`src/rtl/control_sequencer.sv`:
```
// Hardwired control unit for the single-bus RISC datapath.
// A step register walks T0-T7 (plus RESET/HALT); every control line is decoded from that step and the opcode.
module control_sequencer #(
    parameter logic [4:0] ALU_ADD = 5'b00011,
    parameter logic [4:0] ALU_AND = 5'b00101,
    parameter logic [4:0] ALU_OR  = 5'b00110,
    parameter logic [4:0] ALU_INC = 5'b11111
) (
    input  logic        clock,
    input  logic        clear,
    input  logic [31:0] ir,
    input  logic        con,
    output logic        HiIn,
    output logic        LoIn,
    output logic        ZIn,
    output logic        PCIn,
    output logic        MDRIn,
    output logic        MARIn,
    output logic        YIn,
    output logic        OPortIn,
    output logic        IRIn,
    output logic        HiSel,
    output logic        LoSel,
    output logic        ZHiSel,
    output logic        ZLoSel,
    output logic        PCSel,
    output logic        MDRSel,
    output logic        IPortSel,
    output logic        CSel,
    output logic        Gra,
    output logic        Grb,
    output logic        Grc,
    output logic        RIn,
    output logic        ROut,
    output logic        BAOut,
    output logic        ConIn,
    output logic        memread,
    output logic        memwrite,
    output logic [4:0]  ALUCode,
    output logic        run,
    output logic [3:0]  tstate
);

    typedef enum logic [3:0] {
        T0 = 4'd0, T1 = 4'd1, T2 = 4'd2, T3 = 4'd3, T4 = 4'd4,
        T5 = 4'd5, T6 = 4'd6, T7 = 4'd7, S_RESET = 4'd8, S_HALT = 4'd9
    } state_t;

    typedef enum logic [3:0] {
        C_LD, C_LDI, C_ST, C_ALU, C_IMM, C_MULDIV, C_UNARY, C_BR,
        C_JAL, C_JR, C_IN, C_OUT, C_MFHI, C_MFLO, C_NOP, C_HALT
    } op_class_t;

    typedef struct packed {
        logic hi_in, lo_in, z_in, pc_in, mdr_in, mar_in, y_in, oport_in, ir_in;
        logic hi_sel, lo_sel, zhi_sel, zlo_sel, pc_sel, mdr_sel, iport_sel, c_sel;
        logic gra, grb, grc, r_in, r_out, ba_out, con_in, mem_rd, mem_wr;
    } ctrl_t;

    state_t     state_q, state_d;
    op_class_t  op_class;
    state_t     last_step;
    ctrl_t      ctrl;
    logic [4:0] alu_code;
    logic [4:0] op;
    logic [4:0] imm_code;
    logic       unused_ir;

    assign op        = ir[31:27];
    assign unused_ir = ^ir[26:0];

    always_comb begin
        case (op) inside
            5'b00000:              op_class = C_LD;
            5'b00001:              op_class = C_LDI;
            5'b00010:              op_class = C_ST;
            [5'b00011:5'b01011]:   op_class = C_ALU;
            [5'b01100:5'b01110]:   op_class = C_IMM;
            5'b01111, 5'b10000:    op_class = C_MULDIV;
            5'b10001, 5'b10010:    op_class = C_UNARY;
            5'b10011:              op_class = C_BR;
            5'b10100:              op_class = C_JAL;
            5'b10101:              op_class = C_JR;
            5'b10110:              op_class = C_IN;
            5'b10111:              op_class = C_OUT;
            5'b11000:              op_class = C_MFHI;
            5'b11001:              op_class = C_MFLO;
            5'b11011:              op_class = C_HALT;
            default:               op_class = C_NOP;
        endcase
    end

    always_comb begin
        case (op_class)
            C_LD:                  last_step = T7;
            C_ALU, C_IMM, C_LDI:   last_step = T5;
            C_MULDIV, C_ST, C_BR:  last_step = T6;
            C_UNARY, C_JAL:        last_step = T4;
            default:               last_step = T3;
        endcase
    end

    always_comb begin
        case (op)
            5'b01100: imm_code = ALU_ADD;
            5'b01101: imm_code = ALU_AND;
            default:  imm_code = ALU_OR;
        endcase
    end

    // nop/undefined and halt are resolved at T2, where the opcode is first valid.
    always_comb begin
        state_d = state_q;
        case (state_q)
            S_RESET: state_d = T0;
            T0:      state_d = T1;
            T1:      state_d = T2;
            T2: begin
                if (op_class == C_HALT)      state_d = S_HALT;
                else if (op_class == C_NOP)  state_d = T0;
                else                         state_d = T3;
            end
            T3, T4, T5, T6: state_d = (state_q == last_step) ? T0 : state_t'(state_q + 4'd1);
            T7:      state_d = T0;
            S_HALT:  state_d = S_HALT;
            default: state_d = S_RESET;
        endcase
    end

    // NOTE: clear is asynchronous; since outputs decode state_q directly, they fall to 0 the moment it asserts.
    always_ff @(posedge clock or negedge clear) begin
        if (!clear) begin
            state_q <= S_RESET;
        end else begin
            // NOTE: non-blocking so every flop samples the pre-edge value.
            state_q <= state_d;
        end
    end

    always_comb begin
        // NOTE: defaulting every output first keeps this block free of inferred latches.
        ctrl     = '0;
        alu_code = '0;
        case (state_q)
            T0: begin ctrl.pc_sel = 1'b1; ctrl.mar_in = 1'b1; ctrl.z_in = 1'b1; alu_code = ALU_INC; end
            T1: begin ctrl.mem_rd = 1'b1; ctrl.mdr_in = 1'b1; ctrl.zlo_sel = 1'b1; ctrl.pc_in = 1'b1; end
            T2: begin ctrl.mdr_sel = 1'b1; ctrl.ir_in = 1'b1; end
            T3, T4, T5, T6, T7: begin
                case (op_class)
                    C_ALU, C_IMM: begin
                        case (state_q)
                            T3: begin ctrl.grb = 1'b1; ctrl.r_out = 1'b1; ctrl.y_in = 1'b1; end
                            T4: begin
                                ctrl.z_in = 1'b1;
                                if (op_class == C_IMM) begin
                                    ctrl.c_sel = 1'b1;
                                    alu_code   = imm_code;
                                end else begin
                                    ctrl.grc   = 1'b1;
                                    ctrl.r_out = 1'b1;
                                    alu_code   = op;
                                end
                            end
                            T5: begin ctrl.zlo_sel = 1'b1; ctrl.gra = 1'b1; ctrl.r_in = 1'b1; end
                            default: ;
                        endcase
                    end
                    C_MULDIV: begin
                        case (state_q)
                            T3: begin ctrl.gra = 1'b1; ctrl.r_out = 1'b1; ctrl.y_in = 1'b1; end
                            T4: begin ctrl.grb = 1'b1; ctrl.r_out = 1'b1; ctrl.z_in = 1'b1; alu_code = op; end
                            T5: begin ctrl.zlo_sel = 1'b1; ctrl.lo_in = 1'b1; end
                            T6: begin ctrl.zhi_sel = 1'b1; ctrl.hi_in = 1'b1; end
                            default: ;
                        endcase
                    end
                    C_UNARY: begin
                        case (state_q)
                            T3: begin ctrl.grb = 1'b1; ctrl.r_out = 1'b1; ctrl.z_in = 1'b1; alu_code = op; end
                            T4: begin ctrl.zlo_sel = 1'b1; ctrl.gra = 1'b1; ctrl.r_in = 1'b1; end
                            default: ;
                        endcase
                    end
                    C_LD, C_LDI, C_ST: begin
                        case (state_q)
                            T3: begin ctrl.grb = 1'b1; ctrl.ba_out = 1'b1; ctrl.y_in = 1'b1; end
                            T4: begin ctrl.c_sel = 1'b1; ctrl.z_in = 1'b1; alu_code = ALU_ADD; end
                            T5: begin
                                ctrl.zlo_sel = 1'b1;
                                if (op_class == C_LDI) begin
                                    ctrl.gra  = 1'b1;
                                    ctrl.r_in = 1'b1;
                                end else begin
                                    ctrl.mar_in = 1'b1;
                                end
                            end
                            T6: begin
                                if (op_class == C_LD) begin
                                    ctrl.mem_rd = 1'b1;
                                    ctrl.mdr_in = 1'b1;
                                end else if (op_class == C_ST) begin
                                    ctrl.gra    = 1'b1;
                                    ctrl.r_out  = 1'b1;
                                    ctrl.mem_wr = 1'b1;
                                end
                            end
                            T7: begin
                                if (op_class == C_LD) begin
                                    ctrl.mdr_sel = 1'b1;
                                    ctrl.gra     = 1'b1;
                                    ctrl.r_in    = 1'b1;
                                end
                            end
                            default: ;
                        endcase
                    end
                    C_BR: begin
                        case (state_q)
                            T3: begin ctrl.gra = 1'b1; ctrl.r_out = 1'b1; ctrl.con_in = 1'b1; end
                            T4: begin ctrl.pc_sel = 1'b1; ctrl.y_in = 1'b1; end
                            T5: begin ctrl.c_sel = 1'b1; ctrl.z_in = 1'b1; alu_code = ALU_ADD; end
                            T6: begin ctrl.zlo_sel = 1'b1; ctrl.pc_in = con; end
                            default: ;
                        endcase
                    end
                    C_JAL: begin
                        case (state_q)
                            T3: begin ctrl.pc_sel = 1'b1; ctrl.grb = 1'b1; ctrl.r_in = 1'b1; end
                            T4: begin ctrl.gra = 1'b1; ctrl.r_out = 1'b1; ctrl.pc_in = 1'b1; end
                            default: ;
                        endcase
                    end
                    C_JR:   if (state_q == T3) begin ctrl.gra = 1'b1; ctrl.r_out = 1'b1; ctrl.pc_in = 1'b1; end
                    C_IN:   if (state_q == T3) begin ctrl.iport_sel = 1'b1; ctrl.gra = 1'b1; ctrl.r_in = 1'b1; end
                    C_OUT:  if (state_q == T3) begin ctrl.gra = 1'b1; ctrl.r_out = 1'b1; ctrl.oport_in = 1'b1; end
                    C_MFHI: if (state_q == T3) begin ctrl.hi_sel = 1'b1; ctrl.gra = 1'b1; ctrl.r_in = 1'b1; end
                    C_MFLO: if (state_q == T3) begin ctrl.lo_sel = 1'b1; ctrl.gra = 1'b1; ctrl.r_in = 1'b1; end
                    default: ;
                endcase
            end
            default: ;
        endcase
    end

    assign HiIn     = ctrl.hi_in;
    assign LoIn     = ctrl.lo_in;
    assign ZIn      = ctrl.z_in;
    assign PCIn     = ctrl.pc_in;
    assign MDRIn    = ctrl.mdr_in;
    assign MARIn    = ctrl.mar_in;
    assign YIn      = ctrl.y_in;
    assign OPortIn  = ctrl.oport_in;
    assign IRIn     = ctrl.ir_in;
    assign HiSel    = ctrl.hi_sel;
    assign LoSel    = ctrl.lo_sel;
    assign ZHiSel   = ctrl.zhi_sel;
    assign ZLoSel   = ctrl.zlo_sel;
    assign PCSel    = ctrl.pc_sel;
    assign MDRSel   = ctrl.mdr_sel;
    assign IPortSel = ctrl.iport_sel;
    assign CSel     = ctrl.c_sel;
    assign Gra      = ctrl.gra;
    assign Grb      = ctrl.grb;
    assign Grc      = ctrl.grc;
    assign RIn      = ctrl.r_in;
    assign ROut     = ctrl.r_out;
    assign BAOut    = ctrl.ba_out;
    assign ConIn    = ctrl.con_in;
    assign memread  = ctrl.mem_rd;
    assign memwrite = ctrl.mem_wr;
    assign ALUCode  = alu_code;
    assign run      = (state_q != S_HALT);
    assign tstate   = state_q;

endmodule

```
`config.mk`:
```
export PLATFORM = ihp-sg13g2
export DESIGN_NAME = control_sequencer
export DESIGN_NICKNAME = d
export VERILOG_FILES = /design/src/rtl/control_sequencer.sv
export SDC_FILE = /design/constraint.sdc
export NUM_CORES = 1
export LEC_CHECK = 0
export ABC_AREA = 1
export BUFFER_PORTS_ARGS = -buffer_cell sg13g2_buf_2
export CORE_MARGIN = 35
export CORE_UTILIZATION = 35
export DETAILED_ROUTE_END_ITERATION = 7
export PLACE_DENSITY_LB_ADDON = 0.1
export SETUP_SLACK_MARGIN = 0.5
export SLEW_MARGIN = 20
export SYNTH_ARGS = -nofsm -noshare
export SYNTH_HDL_FRONTEND = slang
export SYNTH_SLANG_ARGS = --single-unit
```
`constraint.sdc`:
```
create_clock -name clock -period 3.3 [get_ports clock]
set_clock_uncertainty 0.1 [all_clocks]
set_input_delay 0 -clock clock [delete_from_list [all_inputs] [get_ports clock]]
set_output_delay 0 -clock clock [all_outputs]
set_load 0.01 [all_outputs]
```
==> impl_metrics.py, run 1 <==
metrics = {
    "status": {
        "status": "completed",
    },
    "setup_path": {
        "r2r_cells": 8,
        "r2r_slack_ns": 2.15,
        "r2r_start": "tstate[3]",
        "worst_setup_path_end_kind": "output port",
        "cp.arrival_ns": 1.56,
        "required_ns": 3.20,
        "cp-start-kind": "register",
        "worstReg2RegEnd": "tstate[1]",
        "critPathMaxFanout": 5,
        "critPathKind": "reg2out",
    },
    "finish": {
        "fill_cells": 359,
        "largest_register_ffs": 4,
        "drive_gt1_share_pct": 25.6,
        "layout.cells.non_filler": 246,
        "finalNetCount": 283,
        "num_antenna_cells": 0,
        "layout-area-overhead-vs-synth_pct": 21.8,
    },
    "sta": {
        "finalHoldViolations": 0,
        "finalMaxSlewViolations": 0,
        "worst_pin_slew_ns": 0.336,
        "rsz0062_at_grt": "false",
        "max_slew_margin_pct": 86.6,
        "fin_tns_setup_ns": 0,
        "finalSetupViolations": 0,
        "period_share_pct": 50.4,
        "fanout_violations": 0,
        "min_period_ns": 1.66,
        "max_freq_ghz": 0.602,
    },
    "clock_tree": {
        "cts_buffer_depth": 2,
        "path_clk_slew_ns": 0.03,
        "cts_made_buffers": 3,
        "cts.htree.levels": 1,
        "clk_latency_ns": 0.15,
        "cts_resized": 0,
        "cts_tree": "done",
        "clock-sinks": 4,
        "clockRootBuffer": "buf_4",
    },
    "power_and_ir_drop": {
        "vdd_drop_max_v": 0.00149,
        "powerDensity_nw_per_um2": 231,
        "p_leak_nw": 168,
    },
    "grt": {
        "antenna_found_initial": 0,
        "overflow": 0,
        "grt_max_degree": 9,
        "grt_usage_pct": 3.84,
        "grt_pass1_vias": 1356,
        "grt_pass1_wl_mm": 8.75,
    },
    "routing": {
        "vias_per_cell": 5.26,
        "routed_wl_mm": 5.79,
        "wl_per_cell_um": 23.5,
        "drc": 0,
        "drt_iter0_drc": 62,
        "ant_nets": 0,
        "vias": 1294,
        "drt_pass1_iterations": 4,
    },
    "floorplanning": {
        "start_util_pct": 37.3,
        "io_pins": 71,
        "rows": 18,
        "tap_cells": 0,
        "dieArea_um2": 20200,
        "die_y_um": 142,
        "coreArea_um2": 4870,
        "die_x_um": 142,
    },
    "yosys": {
        "ys.flop_type": "dfrbpq_1",
        "syn_avg_cell_area_um2": 9.03,
        "yosys-top-cells-count": "nor2_1 (43), nand2_1 (36), inv_1 (30)",
        "syn_inst": 201,
        "synth_most_common_cell": "nor2_1",
        "yosysTopAreaCellShare_pct": 17.2,
        "synth_area_um2": 1810,
        "ys_seq_area_share_pct": 10.8,
        "ys_warn_count": 1,
        "synthesis.nets": 236,
        "synth.area.top_cells": "nor2_1 (17%), nand2_1 (14%), nand3_1 (12%)",
        "synth_cell_types": 25,
        "synth_top_cell_by_area": "nor2_1",
        "ys_seq_elements": 4,
    },
    "placed_design": {
        "dpl.hpwl_mm": 5.18,
        "port_buffers": 43,
        "gp_congestion": 0.538,
        "post-place-cells": 242,
    },
    "min_path": {
        "hold_class": "in2reg",
        "worstHoldEndpoint": "tstate[3]",
        "hp-start": "ir[27]",
        "min_path_cells": 4,
    },
    "job": {
        "drv_cap": 0,
    },
}
[critical path, cell delays in order (launching register included)]
cell	delay (ns)
dfrbpq_1	0.24
nand2_2	0.10
nor3_1	0.29
inv_1	0.18
nor2_1	0.16
a21oi_1	0.15
nand2_1	0.07
a21oi_1	0.04
o21ai_1	0.05
buf_2	0.11
[cell type report]
type | count | area [um^2] | area share [%]
clock buffer | 3 | 43.5 | 1.97
inverter | 31 | 171 | 7.72
multi-input combinational | 161 | 1370 | 62.1
sequential | 4 | 196 | 8.87
timing repair buffer | 47 | 428 | 19.4
[worst max-delay path by stage]
stage	start	endpoint	slack, ns	cells after the start
floorplan	tstate[2]	ALUCode[0]	2.16	8
detailed placement	tstate[2]	ALUCode[0]	1.80	9
global placement	tstate[2]	ALUCode[0]	1.80	9
CTS	tstate[2]	ALUCode[0]	1.63	9
finish	tstate[2]	ALUCode[0]	1.64	9
global route	tstate[2]	ALUCode[0]	1.44	9
[stage by stage]
stage,power (mW),hold WS [ns],worst slack (ns),cell area (um^2),utilization [%]
floorplan,0.320,-0.0227,2.16,1810,-
global placement,0.478,0.100,1.80,2150,44.2
detailed placement,0.478,0.0975,1.80,2150,44.2
CTS,0.526,0.106,1.63,2210,45.4
global route,0.565,0.148,1.44,2210,45.4
finish,0.510,0.109,1.64,2210,45.4
[power breakdown]
group | switching (mW) | internal (mW) | total [mW]
Clock | 0.0126 | 0.0329 | 0.0457
Combinational | 0.211 | 0.143 | 0.354
Sequential | 0.0180 | 0.0927 | 0.111
[what timing repair did]
item / in CTS / in global routing
setup buffers: 0 / 0
hold endpoints to repair: 4 / 0
hold buffers: 1 / 0
[cells by family after synthesis]
kind of cell / share of synthesized area (%)
flops: 10.8
buf+inv: 13.6
compound gates: 13.2
simple gates: 62.4
[placed cells by master (no fill, tap or decap), types with 2 or more instances in the layout]
| cell type | count |
|---|---|
| a21o_1 | 3 |
| a21oi_1 | 11 |
| and2_1 | 2 |
| buf_1 | 3 |
| buf_2 | 43 |
| buf_4 | 3 |
| dfrbpq_1 | 4 |
| inv_1 | 30 |
| nand2_1 | 36 |
| nand2_2 | 10 |
| nand2b_1 | 2 |
| nand3_1 | 23 |
| nor2_1 | 43 |
| nor2_2 | 5 |
| nor2b_1 | 3 |
| nor3_1 | 6 |
| o21ai_1 | 10 |
[layer usage]
metal | wire, um | global-route usage [%]
Metal2 | 3120 | 9.25
Metal3 | 2630 | 6.39
Metal4 | 40 | 0
Metal5 | 0 | 0
Note: power is estimated with default switching activity, not from simulation.
==> inputs of run 2 (changes only) <==
--- a/config.mk
+++ b/config.mk
@@ -5,7 +5,7 @@
 export SDC_FILE = /design/constraint.sdc
 export NUM_CORES = 1
 export LEC_CHECK = 0
-export ABC_AREA = 1
+export ABC_AREA = 0
 export BUFFER_PORTS_ARGS = -buffer_cell sg13g2_buf_2
 export CORE_MARGIN = 35
 export CORE_UTILIZATION = 35
==> constraint.sdc (replaced) <==
create_clock -name clock -period 1.7 [get_ports clock]
set_clock_uncertainty 0.1 [all_clocks]
set_input_delay 0 -clock clock [delete_from_list [all_inputs] [get_ports clock]]
set_output_delay 0 -clock clock [all_outputs]
set_load 0.01 [all_outputs]
==> run 2 against run 1 <==
Against the previous run: combinational power increased to 3.1 times the previous value; non-clock buffer count grew 38; via count grew 37%; die area rose by 8.2%; utilization is 7.0 points higher; design area rose by 32%; largest power group unchanged; register-to-register slack worse by 1.6 ns; wire length is 34% higher.
==> impl_metrics.py, run 2 <==
metrics = {
    "status": {
        "status": "completed",
    },
    "finish": {
        "fill_cells": 379,
        "finalNetCount": 314,
        "num_antenna_cells": 0,
        "largest_register_ffs": 4,
        "drive_gt1_share_pct": 33.9,
        "final_common_cell": "buf_2",
        "layout.cells.non_filler": 277,
        "layout-area-overhead-vs-synth_pct": 37.7,
        "final_cell_mix": "buf_2 (53), buf_1 (25), o21ai_1 (22), nand2_1 (19), nor2_1 (17)",
    },
    "grt": {
        "busiest_layer": "Metal2",
        "overflow": 0,
        "metal3_usage_pct": 7.71,
        "grt_usage_pct": 4.45,
        "grt_max_degree": 9,
        "grt_pass1_vias": 1662,
        "grt_pass1_wl_mm": 11.2,
        "grt_util_metal2_pct": 10.3,
        "use_metal4_pct": 0,
        "antenna_found_initial": 0,
    },
    "routing": {
        "wl_metal2_mm": 3.73,
        "drt_pass1_iterations": 4,
        "drt_iter0_drc": 73,
        "vias": 1773,
        "drc": 0,
        "vias_per_cell": 6.40,
        "ant_nets": 0,
        "wl_metal3_mm": 3.72,
        "dr_wl_metal4_um": 313,
        "routed_wl_mm": 7.76,
        "wl_per_cell_um": 28.0,
    },
    "clock_tree": {
        "cts.htree.levels": 1,
        "clk_latency_ns": 0.15,
        "cts_buffer_depth": 2,
        "cts_made_buffers": 3,
        "cts_tree": "done",
        "clock-sinks": 4,
        "path_clk_slew_ns": 0.03,
        "clockRootBuffer": "buf_4",
    },
    "placed_design": {
        "gp_congestion": 0.518,
        "dpl.hpwl_mm": 6.01,
        "post-place-cells": 251,
        "port_buffers": 43,
    },
    "floorplanning": {
        "dieArea_um2": 21800,
        "tap_cells": 0,
        "start_util_pct": 38.1,
        "rows": 19,
        "die_y_um": 148,
        "die_x_um": 148,
        "io_pins": 71,
        "coreArea_um2": 5550,
    },
    "setup_path": {
        "cp_slowest_cell": "nand2_1",
        "required_ns": 1.60,
        "critPathLaunch": "tstate[3]",
        "cp.arrival_ns": 1.17,
        "cp_slowest_stage_delay_ns": 0.23,
        "cpMostUsedCell": "buf_2",
        "r2r_start": "tstate[2]",
        "worst_setup_path_end_kind": "output port",
        "critPathMaxFanout": 6,
        "cp-start-kind": "register",
        "cp_cell_sequence": "nand2_1 -> nor2_2 -> buf_2 -> a22oi_1 -> nand2b_1 -> nand3_1 -> buf_2",
        "critPathKind": "reg2out",
    },
    "min_path": {
        "hold_class": "in2reg",
        "hp-start": "ir[31]",
    },
    "yosys": {
        "ys.flop_type": "dfrbpq_1",
        "synth_area_um2": 2110,
        "ys_seq_elements": 4,
        "yosysTopAreaCellShare_pct": 9.44,
        "syn_avg_cell_area_um2": 10.2,
        "synth_cell_types": 31,
        "synth_top_cell_by_area": "o21ai_1",
        "synth.area.top_cells": "o21ai_1 (9.4%), dfrbpq_1 (9.3%), nand2_1 (7.2%)",
        "ys_seq_area_share_pct": 9.27,
        "synth_most_common_cell": "o21ai_1",
        "ys_warn_count": 1,
        "syn_inst": 207,
        "yosys-top-cells-count": "o21ai_1 (22), nand2_1 (21), nor2_1 (21)",
        "synthesis.nets": 242,
    },
    "power_and_ir_drop": {
        "powerDensity_nw_per_um2": 491,
        "vdd_drop_max_v": 0.00319,
        "clkPwrFrac_pct": 6.1,
        "p_switching_mw": 0.700,
        "p_leak_nw": 175,
        "comb_power_share_pct": 77.7,
        "swShare_pct": 49.0,
        "p_int_mw": 0.730,
        "p_seq_share_pct": 16.2,
    },
    "sta": {
        "finalSetupViolations": 0,
        "period_share_pct": 75.0,
        "max_freq_ghz": 0.785,
        "worst_pin_slew_ns": 0.255,
        "fin_tns_setup_ns": 0,
        "finalMaxSlewViolations": 0,
        "min_period_ns": 1.27,
        "worst_hold_slack_ns": 0.129,
        "fanout_violations": 0,
        "max_slew_margin_pct": 89.8,
        "rsz0062_at_grt": "true",
        "finalHoldViolations": 0,
    },
    "job": {
        "drv_cap": 0,
    },
}
run 2: cell count changes after synthesis, sizes merged, moves of 6 or more:
cell    delta
nand2b    +10
nor2      -26
nand3     -17
inv       -18
nand2     -25
or2        +8
a22oi      +7
o21ai     +12
nor3       +6
buf       +13
a221oi     +6
run 2: final cells by class:
cell class                 count  area, um^2  area share, %
sequential                     4         203           6.98
clock buffer                   3        43.5           1.50
multi-input combinational    172        1810           62.0
timing repair buffer          85         784           26.9
inverter                      13        74.4           2.56
run 2: cell families after synthesis:
logic type,count (synthesis),synth area share [%]
buf+inv,31,11.8
compound gates,52,25.2
mux,3,2.58
xor+xnor,4,2.75
simple gates,113,48.3
flops,4,9.27
run 2: routing by layer:
layer   vias to the layer above  share of wire [%]
Metal4                        0                4.0
Metal5                        -                  0
Metal2                      840                 48
Metal1                      870                  -
Metal3                       63                 48
run 2: worst paths after layout:
| path | endpoint | slack, ns | depth (start not counted) |
|---|---|---|---|
| setup / recovery | ALUCode[0] | 0.43 | 7 |
| hold / removal | tstate[2] | 0.13 | 4 |
| setup reg to reg | tstate[0] | 0.55 | 6 |
| hold reg to reg | tstate[3] | 0.24 | 1 |
| max in group asynchronous | tstate[0] | 1.17 | 2 |
| min in group asynchronous | tstate[2] | 0.31 | 2 |
run 2: worst max-delay path: cells and delay by family, from the launching register on:
kind / cells / cell delay, ns
AOI/OAI and AO/OA: 1 / 0.07
and+or+nand+nor: 4 / 0.52
DFF: 1 / 0.20
buffers and inverters: 2 / 0.21
run 2: repair_timing:
action | 4_1_cts | 5_1_grt
gates cloned | 0 | 0
endpoints found under the setup margin | 27 | 30
resized for setup | 14 | 26
pin swaps | 11 | 8
hold buffers | 1 | 0
setup buffers | 17 | 5
endpoints found under the hold margin | 4 | 0
run 2: power by group through the flow:
stage               sequential (mW)  clock, mW  combinational [mW]
CTS                           0.225     0.0887                1.02
global placement              0.230          0               0.906
floorplan                     0.205          0               0.569
finish                        0.231     0.0869                1.11
global route                  0.236     0.0958                1.22
detailed placement            0.230          0               0.906
run 2: per-stage QoR:
step | worst slack [ns] | power (mW) | area (um^2) | util, %
6_report | 0.426 | 1.43 | 2910 | 52.4
5_1_grt | 0.371 | 1.55 | 2910 | 52.4
4_1_cts | 0.443 | 1.34 | 2730 | 49.2
3_5_place_dp | 0.406 | 1.14 | 2470 | 44.5
3_3_place_gp | 0.362 | 1.14 | 2470 | 44.5
2_1_floorplan | 0.602 | 0.774 | 2110 | -
==> inputs of run 3 (changes only) <==
==> constraint.sdc (replaced) <==
create_clock -name clock -period 1.32 [get_ports clock]
set_clock_uncertainty 0.1 [all_clocks]
set_input_delay 0 -clock clock [delete_from_list [all_inputs] [get_ports clock]]
set_output_delay 0 -clock clock [all_outputs]
set_load 0.01 [all_outputs]
==> run 3 against run 2 <==
Against the previous run: via count up 5.5%; highest routed layer unchanged; non-clock buffer count increased by 34; clock power is 29% higher; largest power group unchanged; combinational power increased by 71%; total power increased by 62%; sequential share of layout area down 0.98 points.
==> impl_metrics.py, run 3 (synthesized netlist as in run 2, its figures left out) <==
metrics = {
    "finish": {
        "drive_gt1_share_pct": 40.2,
        "final_util_pct": 61.0,
        "final_common_cell": "buf_2",
        "finalNetCount": 348,
        "final_cell_mix": "buf_2 (58), buf_1 (47), o21ai_1 (22), nand2_1 (15), nor2_1 (13)",
        "largest_register_ffs": 4,
        "num_antenna_cells": 0,
        "layout-area-overhead-vs-synth_pct": 60.1,
    },
    "floorplanning": {
        "tap_cells": 0,
        "coreArea_um2": 5550,
        "io_pins": 71,
        "rows": 19,
        "start_util_pct": 38.1,
        "dieArea_um2": 21800,
        "die_x_um": 148,
        "die_y_um": 148,
    },
    "sta": {
        "finalSetupViolations": 0,
        "max_slew_margin_pct": 87.8,
        "min_period_ns": 1.23,
        "final.setup.worst_slack_ns": 0.0882,
        "period_share_pct": 93.3,
        "fanout_violations": 0,
        "max_freq_ghz": 0.812,
        "fin_tns_setup_ns": 0,
        "worst_pin_slew_ns": 0.305,
        "worst_hold_slack_ns": 0.182,
        "rsz0062_at_grt": "true",
        "finalHoldViolations": 0,
        "finalMaxSlewViolations": 0,
    },
    "power_and_ir_drop": {
        "vdd_drop_max_v": 0.00286,
        "p_total_mw": 2.31,
        "powerDensity_nw_per_um2": 683,
        "p_leak_nw": 157,
    },
    "setup_path": {
        "cp_cell_sequence": "nand2b_1 -> buf_2 -> nor3_2 -> a21oi_1 -> a21o_1 -> nand4_1 -> buf_2",
        "critPathMaxFanout": 7,
        "cp_slowest_stage_delay_ns": 0.23,
        "worst_setup_path_end_kind": "output port",
        "cp.arrival_ns": 1.13,
        "cpMostUsedCell": "buf_2",
        "cp-start-kind": "register",
        "cp_slowest_cell": "dfrbpq_2",
        "critPathKind": "reg2out",
        "required_ns": 1.22,
    },
    "status": {
        "status": "completed",
    },
    "routing": {
        "drt_pass1_iterations": 4,
        "drc": 0,
        "drt_iter0_drc": 98,
        "wl_metal3_mm": 3.74,
        "vias": 1870,
        "vias_per_cell": 6.01,
        "routed_wl_mm": 8.15,
        "wl_metal2_mm": 4.07,
        "dr_wl_metal4_um": 331,
        "wl_per_cell_um": 26.2,
        "ant_nets": 0,
    },
    "grt": {
        "grt_usage_pct": 4.56,
        "grt_pass1_vias": 1736,
        "overflow": 0,
        "grt_max_degree": 9,
        "antenna_found_initial": 0,
        "grt_pass1_wl_mm": 11.6,
    },
    "min_path": {
        "hold_class": "in2out",
    },
    "clock_tree": {
        "clk_latency_ns": 0.15,
        "path_clk_slew_ns": 0.03,
        "cts_buffer_depth": 2,
        "clock-sinks": 4,
        "cts.htree.levels": 1,
        "cts_tree": "done",
        "clockRootBuffer": "buf_4",
        "cts_made_buffers": 3,
    },
    "placed_design": {
        "dpl.hpwl_mm": 6.30,
        "port_buffers": 43,
        "gp_congestion": 0.510,
        "place_ws_ns": 0.111,
    },
    "job": {
        "drv_cap": 0,
    },
}
run 3: routing by layer:
metal	GRT usage, %	share of wire (%)
Metal5	0	0
Metal2	10.5	50
Metal4	0	4.1
Metal3	7.97	46
run 3: power breakdown:
group | internal (mW) | total, mW | switching [mW]
combinational | 0.963 | 1.90 | 0.937
sequential | 0.247 | 0.298 | 0.0517
clock | 0.0823 | 0.112 | 0.0299
total | 1.29 | 2.31 | 1.02
run 3: final cells by class:
class                           count  area, um^2
Fill cell                         341        2170
Multi-Input combinational cell    172        1850
Timing Repair Buffer              119        1180
Sequential cell                     4         203
Inverter                           13        98.0
Clock buffer                        3        43.5
run 3: final timing paths:
path,end,start,slack [ns],cells past startpoint
setup reg to reg,tstate[0],tstate[2],0.19,7
hold reg to reg,tstate[1],tstate[3],0.37,3
min in group asynchronous,tstate[1],clear,0.31,2
hold / removal,CSel,ir[30],0.18,4
setup / recovery,Gra,tstate[2],0.09,7
max in group asynchronous,tstate[3],clear,0.79,2
run 3: metrics by stage:
step,instance area [um^2],instances
final,3380,311
after global placement,2650,266
after floorplan,2280,207
after global routing,3380,311
after detailed placement,2650,266
after CTS,3050,293
run 3: repair_timing:
item / in CTS / in global routing
setup buffers: 23 / 18
gates resized for setup: 34 / 37
hold buffers: 1 / 0
pin swaps: 20 / 18
endpoints found under the setup margin: 36 / 37
hold endpoints to repair: 4 / 0
gates cloned: 0 / 0
run 3: critical path: cells and delay by family, from the launching register on:
| family | cells | cell delay, ns |
|---|---|---|
| compound gates | 2 | 0.22 |
| flops | 1 | 0.23 |
| simple gates | 3 | 0.32 |
| buf+inv | 2 | 0.21 |
